===== src/rtl/reg_arb_pkg.sv =====
// reg_arb_pkg: default widths, register count and requester ids shared by the register write arbiter
package reg_arb_pkg;
  localparam int DATA_W_DEF = 8;
  localparam int ADDR_W_DEF = 3;
  localparam int NUM_REGS = 1 << ADDR_W_DEF;
  typedef enum logic {REQ_A = 1'b0, REQ_B = 1'b1} req_id_e;
endpackage


===== src/rtl/reg_write_arbiter_if.sv =====
// reg_write_arbiter_if: requester handshakes, reservation, busy query and register bank write port
interface reg_write_arbiter_if #(parameter int DATA_W = 8, parameter int ADDR_W = 3);
  logic a_valid, a_ready, b_valid, b_ready, rsv_valid, qry_busy1, qry_busy2, RegWrite;
  logic [ADDR_W-1:0] a_addr, b_addr, rsv_addr, qry_addr1, qry_addr2, WriteReg;
  logic [DATA_W-1:0] a_data, b_data, Write_data;
  logic [(1<<ADDR_W)-1:0] busy_vec;
  modport master (
    output a_valid, a_addr, a_data, b_valid, b_addr, b_data, rsv_valid, rsv_addr, qry_addr1, qry_addr2,
    input a_ready, b_ready, qry_busy1, qry_busy2, busy_vec, RegWrite, WriteReg, Write_data
  );
  modport slave (
    input a_valid, a_addr, a_data, b_valid, b_addr, b_data, rsv_valid, rsv_addr, qry_addr1, qry_addr2,
    output a_ready, b_ready, qry_busy1, qry_busy2, busy_vec, RegWrite, WriteReg, Write_data
  );
endinterface


===== src/rtl/reg_write_arbiter_rr.sv =====
// rr_arbiter2: two-way round-robin grant with a last-grant pointer that moves only on a grant
module rr_arbiter2 import reg_arb_pkg::*; (
  input  logic       clk,
  input  logic       rst,
  input  logic [1:0] req,
  output logic [1:0] grant
);
  req_id_e last_q, last_d;
  always_comb begin
    grant = rst ? 2'b00 : (&req) ? (last_q == REQ_A ? 2'b10 : 2'b01) : req;
    last_d = grant[1] ? REQ_B : grant[0] ? REQ_A : last_q;
  end
  always_ff @(posedge clk or posedge rst)
    if (rst) last_q <= REQ_B;
    else last_q <= last_d;
endmodule


===== src/rtl/reg_write_arbiter.sv =====
// reg_write_arbiter: round-robin writeback arbiter with busy scoreboard; REGARB_BUSY_BYPASS_EN clears query busy in the completing cycle
module reg_write_arbiter import reg_arb_pkg::*; #(
  parameter int DATA_W = DATA_W_DEF,
  parameter int ADDR_W = ADDR_W_DEF
) (
  input logic clk,
  input logic rst,
  reg_write_arbiter_if.slave bus
);
  logic [1:0] grant;
  logic xfer;
  logic [ADDR_W-1:0] xfer_addr, write_reg_q, write_reg_d;
  logic [DATA_W-1:0] xfer_data, write_data_q, write_data_d;
  logic reg_write_q, reg_write_d;
  logic [(1<<ADDR_W)-1:0] busy_q, busy_d;
  rr_arbiter2 u_rr (.clk(clk), .rst(rst), .req({bus.b_valid, bus.a_valid}), .grant(grant));
  assign xfer = |grant;
  assign xfer_addr = grant[1] ? bus.b_addr : bus.a_addr;
  assign xfer_data = grant[1] ? bus.b_data : bus.a_data;
  always_comb begin
    reg_write_d = xfer;
    write_reg_d = xfer ? xfer_addr : write_reg_q;
    write_data_d = xfer ? xfer_data : write_data_q;
    busy_d = busy_q;
    if (xfer) busy_d[xfer_addr] = 1'b0;
    if (bus.rsv_valid) busy_d[bus.rsv_addr] = 1'b1;
  end
  always_ff @(posedge clk or posedge rst)
    if (rst) begin
      reg_write_q <= 1'b0;
      write_reg_q <= '0;
      write_data_q <= '0;
      busy_q <= '0;
    end else begin
      reg_write_q <= reg_write_d;
      write_reg_q <= write_reg_d;
      write_data_q <= write_data_d;
      busy_q <= busy_d;
    end
  assign bus.a_ready = grant[0];
  assign bus.b_ready = grant[1];
  assign bus.RegWrite = reg_write_q;
  assign bus.WriteReg = write_reg_q;
  assign bus.Write_data = write_data_q;
  assign bus.busy_vec = busy_q;
`ifdef REGARB_BUSY_BYPASS_EN
  assign bus.qry_busy1 = busy_q[bus.qry_addr1] &
    ~(xfer && xfer_addr == bus.qry_addr1 && !(bus.rsv_valid && bus.rsv_addr == bus.qry_addr1));
  assign bus.qry_busy2 = busy_q[bus.qry_addr2] &
    ~(xfer && xfer_addr == bus.qry_addr2 && !(bus.rsv_valid && bus.rsv_addr == bus.qry_addr2));
`else
  assign bus.qry_busy1 = busy_q[bus.qry_addr1];
  assign bus.qry_busy2 = busy_q[bus.qry_addr2];
`endif
endmodule

===== src/flat_wrapper.sv =====
// flat-port wrapper written by rule: the top's interface ports become plain ports
module reg_write_arbiter_flat import reg_arb_pkg::*;
#(
  parameter int DATA_W = DATA_W_DEF,
  parameter int ADDR_W = ADDR_W_DEF
)
  (clk, rst, bus_a_valid, bus_a_addr, bus_a_data, bus_b_valid, bus_b_addr, bus_b_data, bus_rsv_valid, bus_rsv_addr, bus_qry_addr1, bus_qry_addr2, bus_a_ready, bus_b_ready, bus_qry_busy1, bus_qry_busy2, bus_busy_vec, bus_RegWrite, bus_WriteReg, bus_Write_data);
  reg_write_arbiter_if #(.DATA_W(DATA_W), .ADDR_W(ADDR_W)) bus_i ();
  input logic clk;
  input logic rst;
  input wire logic [$bits(bus_i.a_valid)-1:0] bus_a_valid;
  input wire logic [$bits(bus_i.a_addr)-1:0] bus_a_addr;
  input wire logic [$bits(bus_i.a_data)-1:0] bus_a_data;
  input wire logic [$bits(bus_i.b_valid)-1:0] bus_b_valid;
  input wire logic [$bits(bus_i.b_addr)-1:0] bus_b_addr;
  input wire logic [$bits(bus_i.b_data)-1:0] bus_b_data;
  input wire logic [$bits(bus_i.rsv_valid)-1:0] bus_rsv_valid;
  input wire logic [$bits(bus_i.rsv_addr)-1:0] bus_rsv_addr;
  input wire logic [$bits(bus_i.qry_addr1)-1:0] bus_qry_addr1;
  input wire logic [$bits(bus_i.qry_addr2)-1:0] bus_qry_addr2;
  output wire logic [$bits(bus_i.a_ready)-1:0] bus_a_ready;
  output wire logic [$bits(bus_i.b_ready)-1:0] bus_b_ready;
  output wire logic [$bits(bus_i.qry_busy1)-1:0] bus_qry_busy1;
  output wire logic [$bits(bus_i.qry_busy2)-1:0] bus_qry_busy2;
  output wire logic [$bits(bus_i.busy_vec)-1:0] bus_busy_vec;
  output wire logic [$bits(bus_i.RegWrite)-1:0] bus_RegWrite;
  output wire logic [$bits(bus_i.WriteReg)-1:0] bus_WriteReg;
  output wire logic [$bits(bus_i.Write_data)-1:0] bus_Write_data;
  assign bus_i.a_valid = bus_a_valid;
  assign bus_i.a_addr = bus_a_addr;
  assign bus_i.a_data = bus_a_data;
  assign bus_i.b_valid = bus_b_valid;
  assign bus_i.b_addr = bus_b_addr;
  assign bus_i.b_data = bus_b_data;
  assign bus_i.rsv_valid = bus_rsv_valid;
  assign bus_i.rsv_addr = bus_rsv_addr;
  assign bus_i.qry_addr1 = bus_qry_addr1;
  assign bus_i.qry_addr2 = bus_qry_addr2;
  assign bus_a_ready = bus_i.a_ready;
  assign bus_b_ready = bus_i.b_ready;
  assign bus_qry_busy1 = bus_i.qry_busy1;
  assign bus_qry_busy2 = bus_i.qry_busy2;
  assign bus_busy_vec = bus_i.busy_vec;
  assign bus_RegWrite = bus_i.RegWrite;
  assign bus_WriteReg = bus_i.WriteReg;
  assign bus_Write_data = bus_i.Write_data;
  reg_write_arbiter #(.DATA_W(DATA_W), .ADDR_W(ADDR_W)) u_core (.clk(clk), .rst(rst), .bus(bus_i));
endmodule

===== config.mk =====
export PLATFORM = ihp-sg13g2
export DESIGN_NAME = reg_write_arbiter_flat
export DESIGN_NICKNAME = d
export VERILOG_FILES = /design/src/rtl/reg_arb_pkg.sv /design/src/rtl/reg_write_arbiter_if.sv /design/src/rtl/reg_write_arbiter_rr.sv /design/src/rtl/reg_write_arbiter.sv /design/src/flat_wrapper.sv
export SDC_FILE = /design/constraint.sdc
export NUM_CORES = 1
export LEC_CHECK = 0
export ABC_AREA = 0
export BUFFER_PORTS_ARGS = -buffer_cell sg13g2_buf_2
export CELL_PAD_IN_SITES_DETAIL_PLACEMENT = 0
export CELL_PAD_IN_SITES_GLOBAL_PLACEMENT = 1
export CORE_MARGIN = 25
export CORE_UTILIZATION = 42
export CTS_BUF_LIST = sg13g2_buf_8
export CTS_CLUSTER_DIAMETER = 50
export DETAILED_ROUTE_END_ITERATION = 8
export GPL_ROUTABILITY_DRIVEN = 0
export PLACE_DENSITY = 0.84
export SLEW_MARGIN = 15
export SYNTH_ARGS = -nofsm -noshare
export SYNTH_HDL_FRONTEND = slang
export SYNTH_SLANG_ARGS = --single-unit

===== constraint.sdc =====
create_clock -name clk -period 2.28 [get_ports clk]
set_input_delay 0.228 -clock clk [delete_from_list [all_inputs] [get_ports clk]]
set_output_delay 0.228 -clock clk [all_outputs]
set_load 0.03 [all_outputs]

======== Yosys cells after proc, flatten, opt, wreduce, memory -nomap -nowiden ========
Cells that the tools add are included.
storage, ports and cells
  register bits after elaboration ......... 21
  bits of input ports ..................... 36
  output and inout port bits .............. 24
  logic and storage cells ................. 36
operators by class
  order comparisons ....................... 6
  mux-type cells .......................... 17
  bitwise gates (word level) .............. 3
  reductions and logical operators ........ 5
operators by type and width
  kind                                                 count
  two-way mux 8 bit                                    3
  < comparator 3 x 4 -> 1 bit, second input constant   4
  AND 8 bit                                            1
  inverter 8 bit                                       1
  OR 8 bit                                             1
  binary-select mux 1 bit (select 3 bit)               2
  demux 1 bit (select 3 bit)                           2
  >= comparator 3 x 1 -> 1 bit, second input constant  2
  two-way mux 1 bit                                    6
  two-way mux 2 bit                                    3
  two-way mux 3 bit                                    1
  logical AND 1 bit                                    2
  AND reduction 2 bit                                  1
  nonzero test 2 bit                                   1
  OR reduction 2 bit                                   1

======== Longest topological paths before layout ========
Gate-level depths: netlist of run 1.
  depth in word-level cells ............... 13
  depth in mapped cells ................... 6
  depth with buffers taken out ............ 4

======== Modules after synthesis ========
Synthesis of run 1 repeated with hierarchy kept, for this count alone.
unflattened totals
  cell total of the unflattened synthesis .. 134
  area, all modules ....................... 2200.9 µm²
by module, submodules not included
  module             instances  cells an instance  area each (µm²)  sequential area each (µm²)
  reg_write_arbiter  1          124                2068.4           979.8
  rr_arbiter2        1          10                 132.5            49.0

======== Worst setup path after synthesis of run 1 ========
Ideal clock, no wire load.
  kind .................................... input to register
  start point ............................. input port rst
  end point ............................... register u_core.write_reg_q[1] (netlist: u_core.bus.WriteReg[1])
  library setup time ...................... 0.122 ns
  data arrival time ....................... 1.067 ns
  required time ........................... 2.158 ns
  slack ................................... 1.091 ns
  stages .................................. 5
  path buffers ............................ 1
  path through ............................ inv_1 o21ai_1 inv_1 buf_2 mux2_1
on the way
  word-level cells in the longest chain between the ends .. 2
  elaborated cells on any way between the ends .. 3
  classes of those cells .................. 2 x mux; 1 x reduce/logical
ends and longest elaborated chain
  item                          RTL line                    RTL
  start: declaration            flat_wrapper.sv:10          input logic rst;
  two-way mux 2 bit             reg_write_arbiter_rr.sv:10  grant = rst ? 2'b00 : (&req) ? (last_q == REQ_A ? 2'b10 : 2'b01) : req;
  OR reduction 2 bit            reg_write_arbiter.sv:17     assign xfer = |grant;
  named net u_core.reg_write_d  reg_write_arbiter.sv:14     logic reg_write_q, reg_write_d;
  end signal: assignment        reg_write_arbiter.sv:36     write_reg_q <= write_reg_d;
  end: declaration              reg_write_arbiter.sv:12     logic [ADDR_W-1:0] xfer_addr, write_reg_q, write_reg_d;
The timed path passes the listed nets, and every way through them passes these cells.
A chain may end at the register's enable or synchronous reset.

======== Final worst setup path of run 1 ========
  start point ............................. input port bus_b_valid
  end point ............................... output port bus_b_ready
on the way
  word-level cells in the longest chain between the ends .. 3
ends and longest elaborated chain
  item                              RTL line                    RTL
  start: declaration                flat_wrapper.sv:14          input wire logic [$bits(bus_i.b_valid)-1:0] bus_b_valid;
  AND reduction 2 bit               reg_write_arbiter_rr.sv:10
  two-way mux 2 bit * (2 in a row)  reg_write_arbiter_rr.sv:10
  end: declaration                  flat_wrapper.sv:22          output wire logic [$bits(bus_i.b_ready)-1:0] bus_b_ready;
Every way passes the cells marked *; elsewhere a longest branch is shown, timed or not.

==> results.json, run 1 <==
{
  "outcome": "completed",
  "fillers": 299,
  "cts_max_level": 2,
  "dp_slack_ns": 0.897,
  "cts_hold_buf": 0,
  "wire_per_inst_um": 28.3,
  "tritoncts": "built",
  "worst_slack_ns": 0.958,
  "worst_ir_drop_vdd_v": 0.00143,
  "drc_errors": 0,
  "dr.first_iter.drc_count": 78,
  "avgSynthCellArea_sq_um": 19.3,
  "grt_pass1_wl_um": 8260,
  "setup_viol": 0,
  "max_freq_mhz": 756,
  "grt_max_degree": 9,
  "final_cell_mix": "buf_2 (59), dfrbpq_1 (21), mux2_1 (17)",
  "ys_warn_count": 1,
  "fp-row-count": 19,
  "drv_cap": 0,
  "min_period_ns": 1.32,
  "overflow": 0,
  "startpoint_type": "input pin",
  "initial_core_util_pct": 44.0,
  "rsz0062_at_grt": "false",
  "powerDensity_nw_per_um2": 396,
  "ios": 60,
  "clkTransAtPathRegs_ns": 0.03,
  "areaGrowthSynthToFinish_pct": 27.1,
  "track_usage_pct": 4.87,
  "clkLatencyLatePin_ns": 0.14,
  "nWellTaps": 0,
  "hold_viol": 0,
  "p_leak_uw": 0.165,
  "syn-instance-count": 120,
  "diodes": 0,
  "drive_gt1_share_pct": 38.6,
  "cp-end-kind": "primary output",
  "p_comb_share_pct": 25.1,
  "routed_wl_um": 5360,
  "clock_skew_ns": 0.00302,
  "r2r_slack_ns": 1.05,
  "postCtsSetupBuffers": 0,
  "postCtsResizedCells": 0,
  "metal4RoutedLength_um": 7,
  "required_ns": 2.05,
  "hp-class": "in2reg",
  "crit_slowest_cell": "buf_1",
  "ant_nets": 0,
  "clockPowerShare_pct": 22.4,
  "seq_area_frac_synth_pct": 44.4,
  "viasPerCell": 5.68,
  "cts_made_buffers": 5,
  "root_buffer": "buf_8",
  "die_y_um": 124,
  "max_slew_margin_pct": 90.0,
  "final-seq-area_sq_um": 1030,
  "num_vias": 1073,
  "yosys_register_bits": 21,
  "slew_violations": 0,
  "finalCritPeriodShare_pct": 58.0,
  "core_area_sq_um": 5270,
  "tightest_slew_ns": 0.250,
  "crit_chain": "buf_2 -> nor2b_1 -> and2_1 -> buf_1 -> buf_2",
  "tns_ns": 0,
  "die_area_sq_um": 15500,
  "clockBufferDepth": 2,
  "path_class": "in2out",
  "multiInputGateArea_sq_um": 1180,
  "crit_arrival_ns": 1.09,
  "cp_slowest_stage_delay_ns": 0.25,
  "synth_cell_types": 22,
  "synth_fp_nets": 156,
  "first_pass_iters": 3,
  "syn_area_sq_um": 2320,
  "p_sw_uw": 288,
  "pwr-share-seq_pct": 52.6,
  "route.metal3.wl_um": 2350,
  "path_common_cell": "buf_2",
  "grt_pass1_vias": 1197,
  "drv_fanout": 0,
  "fin_nets": 224,
  "die_w_um": 124,
  "final_common_cell": "buf_2",
  "antenna_found_initial": 0,
  "power.internal_uw": 880,
  "clkSinkCount": 21,
  "io_buffers": 59,
  "cp_max_fo": 8,
  "p_sw_share_pct": 24.7,
  "dp_hpwl_um": 4610,
  "wirelength_metal2_um": 3000
}
[Yosys cell counts]
library cell / count / area, sq um
dfrbpq_1: 21 / 1030
mux2_1: 17 / 308
nor2_1: 11 / 79.8
and2_1: 10 / 90.7
nor2b_1: 10 / 90.7
a21oi_1: 8 / 72.6
mux2_2: 8 / 160
nor3_1: 8 / 72.6
inv_1: 4 / 21.8
mux4_1: 4 / 152
a22oi_1: 3 / 32.5
and3_1: 3 / 38.1
o21ai_1: 3 / 27.2
nand2_1: 2 / 14.5
buf_1: 1 / 7.26
buf_16: 1 / 45.4
buf_2: 1 / 9.07
buf_8: 1 / 23.6
nand2b_1: 1 / 9.07
nand2b_2: 1 / 14.5
nand3_1: 1 / 9.07
nand4_1: 1 / 10.9
[registers in the layout, summed over array words and instances, names as in the netlist]
signal,count
u_core.bus.Write_data,8
u_core.bus.busy_vec,8
u_core.bus.WriteReg,3
u_core.bus.RegWrite,1
u_core.u_rr.last_q,1
[per-stage QoR]
stage	util [%]	instances	area (sq um)	hold slack [ns]	total power, uW
after detailed placement	53.3	181	2810	0.293	917
after floorplan	-	120	2320	0.275	803
after CTS	55.9	189	2950	0.251	1180
final	55.9	189	2950	0.256	1170
after global routing	55.9	189	2950	0.254	1220
after global placement	53.3	181	2810	0.279	909
[area by class of cell]
type                            count  area share [%]
Inverter                            4           0.739
Clock buffer                        5            4.00
Timing Repair Buffer               65            19.6
Multi-Input combinational cell     91            40.1
Sequential cell                    21            34.9
Clock inverter                      3           0.554
[power by group through the flow]
stage	combinational [uW]	clock [uW]	sequential [uW]
after detailed placement	298	0	619
final	293	262	614
after global routing	317	280	622
after global placement	294	0	616
after floorplan	131	0	671
after CTS	298	266	616
[per-layer routing]
metal / track usage, % / share of wire, % / vias to the layer above
Metal5: 0 / 0 / -
Metal4: 0 / 0.13 / 0
Metal3: 7.50 / 44 / 4
Metal2: 12.5 / 56 / 484
Metal1: - / - / 585
[path summary, 6_finish.rpt]
path,startpoint,end,cells after the start
worst max-delay path,bus_b_valid,bus_b_ready,5
worst min-delay path,rst,u_core.u_rr.last_q,2
worst max register to register,u_core.u_rr.last_q,u_core.bus.Write_data[2],5
worst min register to register,u_core.bus.WriteReg[0],u_core.bus.WriteReg[0],2
max in group asynchronous,rst,u_core.bus.busy_vec[2],5
min in group asynchronous,rst,u_core.bus.WriteReg[0],3
[critical path, delay by kind of cell]
| family | cells | cell delay (ns) |
|---|---|---|
| AND/OR/NAND/NOR | 2 | 0.37 |
| buffers and inverters | 3 | 0.50 |
[logic make-up after synthesis]
logic type / synth area share (%)
AO/OA/AOI/OAI: 5.71
buffers and inverters: 4.62
flip-flops: 44.4
multiplexers: 26.8
AND/OR/NAND/NOR: 18.5
No activity file was read; power rests on OpenSTA's default activity.
==> run 2: changes to the inputs <==
CORE_UTILIZATION = 35   (was 42)
PLACE_DENSITY = 0.74   (was 0.84)
clock period = 1.2 ns   (was 2.28 ns; I/O delays follow)
==> run 2 against run 1 <==
Net effect: hold slack got worse by 0.10 ns; clock skew grew 0.00065 ns; sequential share of layout area decreased by 0.13 points; sequential power increased by 91%; cell count is 0.53% higher; clock power rose by 89%; flip-flop and latch count unchanged; highest routed layer unchanged.
==> results.json, run 2 (same netlist as run 1, synthesis figures left out) <==
{
  "overflow": 0,
  "clockPowerShare_pct": 22.3,
  "r2r-start": "u_core.u_rr.last_q",
  "ios": 60,
  "finalCritPeriodShare_pct": 88.7,
  "p_sw_share_pct": 24.8,
  "worst_ir_drop_vdd_v": 0.00353,
  "crit_arrival_ns": 1.07,
  "ff2ff_path_depth": 5,
  "pwr-share-seq_pct": 52.5,
  "clkTransAtPathRegs_ns": 0.03,
  "power.internal_uw": 1670,
  "postCtsResizedCells": 0,
  "tritoncts": "built",
  "num_vias": 1108,
  "cts_hold_buf": 0,
  "path_class": "reg2reg",
  "tightest_slew_ns": 0.239,
  "slew_violations": 0,
  "drc_errors": 0,
  "fin_nets": 225,
  "p_leak_uw": 0.229,
  "tns_ns": 0,
  "die_y_um": 131,
  "worstReg2RegEnd": "u_core.bus.busy_vec[3]",
  "max_slew_margin_pct": 90.5,
  "hold_path.startpoint": "rst",
  "viasPerCell": 5.83,
  "postCtsSetupBuffers": 0,
  "root_buffer": "buf_8",
  "die_w_um": 131,
  "clockBufferDepth": 2,
  "drv_fanout": 0,
  "dpl-instance-area_sq_um": 2820,
  "die_area_sq_um": 17300,
  "track_usage_pct": 4.58,
  "wirelength_metal2_um": 3520,
  "cp_max_fo": 6,
  "fp-row-count": 21,
  "p_total_uw": 2220,
  "highest_layer": "Metal4",
  "areaGrowthSynthToFinish_pct": 27.5,
  "path_delay_family": "simple AND/OR/NAND/NOR gates",
  "cp_slowest_stage_delay_ns": 0.23,
  "metal4RoutedLength_um": 34,
  "antenna_found_initial": 0,
  "drive_gt1_share_pct": 39.5,
  "clock_skew_ns": 0.00367,
  "cts_max_level": 2,
  "route.metal3.wl_um": 2130,
  "worst_slack_ns": 0.136,
  "nWellTaps": 0,
  "path_buf_inv": 1,
  "final_cell_mix": "buf_2 (61), dfrbpq_1 (21), mux2_1 (17)",
  "grt_pass1_vias": 1176,
  "required_ns": 1.21,
  "fillers": 410,
  "outcome": "completed",
  "cts_made_buffers": 5,
  "setup_viol": 0,
  "startpoint_type": "register",
  "powerDensity_nw_per_um2": 752,
  "wire_per_inst_um": 29.9,
  "diodes": 0,
  "grt_max_degree": 9,
  "initial_core_util_pct": 36.2,
  "dp_hpwl_um": 4780,
  "dp_slack_ns": 0.103,
  "crit_chain": "nand2b_2 -> and2_1 -> buf_1 -> mux2_2 -> a22oi_1",
  "p_sw_uw": 551,
  "hp-class": "in2reg",
  "core_area_sq_um": 6400,
  "final_common_cell": "buf_2",
  "crit_slowest_cell": "mux2_2",
  "rsz0062_at_grt": "false",
  "hold_viol": 0,
  "final_area_sq_um": 2960,
  "grt_pass1_wl_um": 8500,
  "cp-end-kind": "register",
  "p_comb_share_pct": 25.2,
  "drv_cap": 0,
  "ant_nets": 0,
  "cp_num_cells": 5,
  "first_pass_iters": 4,
  "clkSinkCount": 21,
  "min_period_ns": 1.06,
  "hold_path_end": "u_core.u_rr.last_q",
  "worstHoldPathCells": 2,
  "routed_wl_um": 5680,
  "r2r_slack_ns": 0.14,
  "max_freq_mhz": 940,
  "clkLatencyLatePin_ns": 0.14,
  "dr.first_iter.drc_count": 74,
  "io_buffers": 59
}
==> run 2: cell count changes in the layout (fill, tap and decap cells not counted), sizes merged <==
cell	delta
buf	+1
==> run 2: worst max-delay path by stage <==
stage                        from                      to  slack (ns)
2_1_floorplan                 rst  u_core.bus.WriteReg[1]        0.12
5_1_grt        u_core.u_rr.last_q  u_core.bus.busy_vec[3]        0.04
3_5_place_dp          bus_b_valid  u_core.bus.busy_vec[3]        0.10
6_report       u_core.u_rr.last_q  u_core.bus.busy_vec[3]        0.14
3_3_place_gp          bus_b_valid  u_core.bus.busy_vec[2]        0.15
4_1_cts        u_core.u_rr.last_q  u_core.bus.busy_vec[3]        0.13
==> run 2: area by class of cell <==
cell class | count | area (sq um) | share of cell area [%]
multi-input combinational | 91 | 1180 | 40.0
sequential | 21 | 1030 | 34.8
timing repair buffer | 66 | 590 | 19.9
clock buffer | 5 | 118 | 3.99
inverter | 4 | 21.8 | 0.736
clock inverter | 3 | 16.3 | 0.552
==> run 2: per-layer routing <==
metal | GRT usage [%] | vias up
Metal5 | 0 | -
Metal4 | 0 | 0
Metal3 | 6.08 | 13
Metal2 | 13.1 | 509
Metal1 | - | 586
==> run 2: metrics by stage <==
| step | utilization [%] | hold WS (ns) | instances |
|---|---|---|---|
| after floorplan | - | 0.238 | 120 |
| after global placement | 44.1 | 0.281 | 182 |
| after detailed placement | 44.1 | 0.282 | 182 |
| after CTS | 46.2 | 0.144 | 190 |
| after global routing | 46.2 | 0.147 | 190 |
| final | 46.2 | 0.153 | 190 |
==> run 2: power groups by stage <==
stage	logic, uW	clock network (uW)	registers, uW
after floorplan	249	0	1280
after global placement	559	0	1170
final	560	496	1170
after CTS	570	507	1170
after detailed placement	568	0	1180
after global routing	607	536	1180
==> run 3: changes to the inputs <==
SETUP_SLACK_MARGIN = 0.4   (was not set)
clock period = 0.9 ns   (was 1.2 ns; I/O delays follow)
==> run 3 against run 2 <==
Net effect: the run now ends with negative setup slack unresolved; die area stayed put; core utilization up 15 points; fmax is 16% higher.
==> results.json, run 3 (same netlist as run 1, synthesis figures left out) <==
{
  "stdcell_count": 227,
  "initial_core_util_pct": 36.2,
  "viasPerCell": 5.37,
  "max_slew_margin_pct": 91.7,
  "grt_pass1_vias": 1324,
  "clkTransAtPathRegs_ns": 0.03,
  "p_total_uw": 3750,
  "setup_viol": 5,
  "final_common_cell": "buf_2",
  "violations": "negative setup slack",
  "p_leak_uw": 0.197,
  "outcome": "finished with violations",
  "crit_chain": "nand2b_2 -> and2_2 -> buf_8 -> mux2_2 -> a22oi_1",
  "areaGrowthSynthToFinish_pct": 69.7,
  "wire_per_inst_um": 27.4,
  "clkLatencyLatePin_ns": 0.14,
  "worst_slack_ns": -0.0183,
  "die_w_um": 131,
  "path_delay_family": "simple AND/OR/NAND/NOR gates",
  "antenna_found_initial": 0,
  "ios": 60,
  "cp_max_fo": 6,
  "grt_pass1_wl_um": 8900,
  "route.metal3.wl_um": 2230,
  "overflow": 0,
  "placed_cells": 189,
  "hold_ws_ns": 0.196,
  "ant_nets": 0,
  "slew_violations": 0,
  "num_vias": 1218,
  "drv_cap": 0,
  "diodes": 0,
  "finalCritPeriodShare_pct": 102,
  "fp-row-count": 21,
  "cts_max_level": 2,
  "io_buffers": 59,
  "drv_fanout": 0,
  "drive_gt1_share_pct": 55.9,
  "min_period_ns": 0.918,
  "r2r_slack_ns": -0.02,
  "crit_arrival_ns": 0.92,
  "path_buf_inv": 1,
  "die_area_sq_um": 17300,
  "rsz0062_at_grt": "true",
  "grt_max_degree": 9,
  "nWellTaps": 0,
  "clkSinkCount": 21,
  "dr.first_iter.drc_count": 63,
  "tightest_slew_ns": 0.208,
  "hp-class": "in2reg",
  "max_freq_mhz": 1090,
  "wirelength_metal2_um": 3930,
  "cp-end-kind": "register",
  "fin_util_pct": 61.5,
  "fillers": 325,
  "startpoint_type": "register",
  "dp_hpwl_um": 4790,
  "fin_nets": 262,
  "required_ns": 0.90,
  "first_pass_iters": 4,
  "tritoncts": "built",
  "routed_wl_um": 6210,
  "powerDensity_nw_per_um2": 952,
  "hold_viol": 0,
  "worst_ir_drop_vdd_v": 0.00669,
  "metal4RoutedLength_um": 45,
  "cts_made_buffers": 5,
  "clockBufferDepth": 2,
  "cp_slowest_stage_delay_ns": 0.19,
  "cts_hold_buf": 0,
  "drc_errors": 0,
  "die_y_um": 131,
  "clock_skew_ns": 0.00382,
  "track_usage_pct": 4.71,
  "final_cell_mix": "buf_2 (46), buf_8 (31), buf_1 (24)",
  "path_class": "reg2reg",
  "tns_ns": -0.0533,
  "core_area_sq_um": 6400,
  "crit_slowest_cell": "mux2_2",
  "root_buffer": "buf_8"
}
-- run 3: cell count changes in the layout (fill, tap and decap cells not counted), moves of 5 or more --
| cell | before | now |
|---|---|---|
| buf_2 | 61 | 46 |
| buf_16 | 0 | 5 |
| dfrbpq_1 | 21 | 1 |
| dfrbpq_2 | 0 | 20 |
| buf_8 | 5 | 31 |
| nor3_1 | 8 | 3 |
| buf_1 | 5 | 24 |
| nor3_2 | 0 | 5 |
-- run 3: worst reg2reg max path, delay by kind of cell, from the launching register on --
kind,cells,stage delay [ns]
simple gates,2,0.22
mux,1,0.19
flops,1,0.18
buf+inv,1,0.09
compound gates,1,0.09
-- run 3: area by class of cell --
| type | count | area [sq um] | area share, % |
|---|---|---|---|
| inverter | 4 | 36.3 | 0.922 |
| clock inverter | 3 | 16.3 | 0.415 |
| multi-input combinational | 91 | 1240 | 31.5 |
| timing repair buffer | 103 | 1460 | 37.1 |
| sequential | 21 | 1070 | 27.1 |
| clock buffer | 5 | 118 | 3.00 |
-- run 3: power by group --
part | switching [uW] | internal [uW]
Combinational | 537 | 932
Clock | 243 | 419
Sequential | 103 | 1510
Total | 882 | 2860
-- run 3: final timing paths --
check | start | depth (start not counted) | end
hold / removal | bus_rsv_addr[1] | 3 | u_core.bus.busy_vec[3]
max in group asynchronous | rst | 4 | u_core.bus.Write_data[2]
setup reg to reg | u_core.u_rr.last_q | 5 | u_core.bus.busy_vec[3]
setup / recovery | u_core.u_rr.last_q | 5 | u_core.bus.busy_vec[3]
min in group asynchronous | rst | 4 | u_core.bus.RegWrite
hold reg to reg | u_core.bus.Write_data[0] | 1 | u_core.bus.Write_data[0]
-- run 3: repair_timing --
item,CTS,global route
setup buffers,17,13
setup endpoints to repair,66,46
pin swaps,5,4
resized for setup,73,23
cloned,0,0
-- run 3: metal layers --
layer,GRT usage [%],up-vias,part of all wire (%)
Metal3,6.33,11,36
Metal4,0,0,0.72
Metal1,-,664,-
Metal2,13.4,543,63
Metal5,0,-,0
-- run 3: through the flow --
step	area, sq um	worst slack (ns)
2_1_floorplan	2360	-0.0187
3_3_place_gp	2940	-0.0221
3_5_place_dp	2940	-0.0477
4_1_cts	3690	-0.00558
5_1_grt	3940	-0.0654
6_report	3940	-0.0183
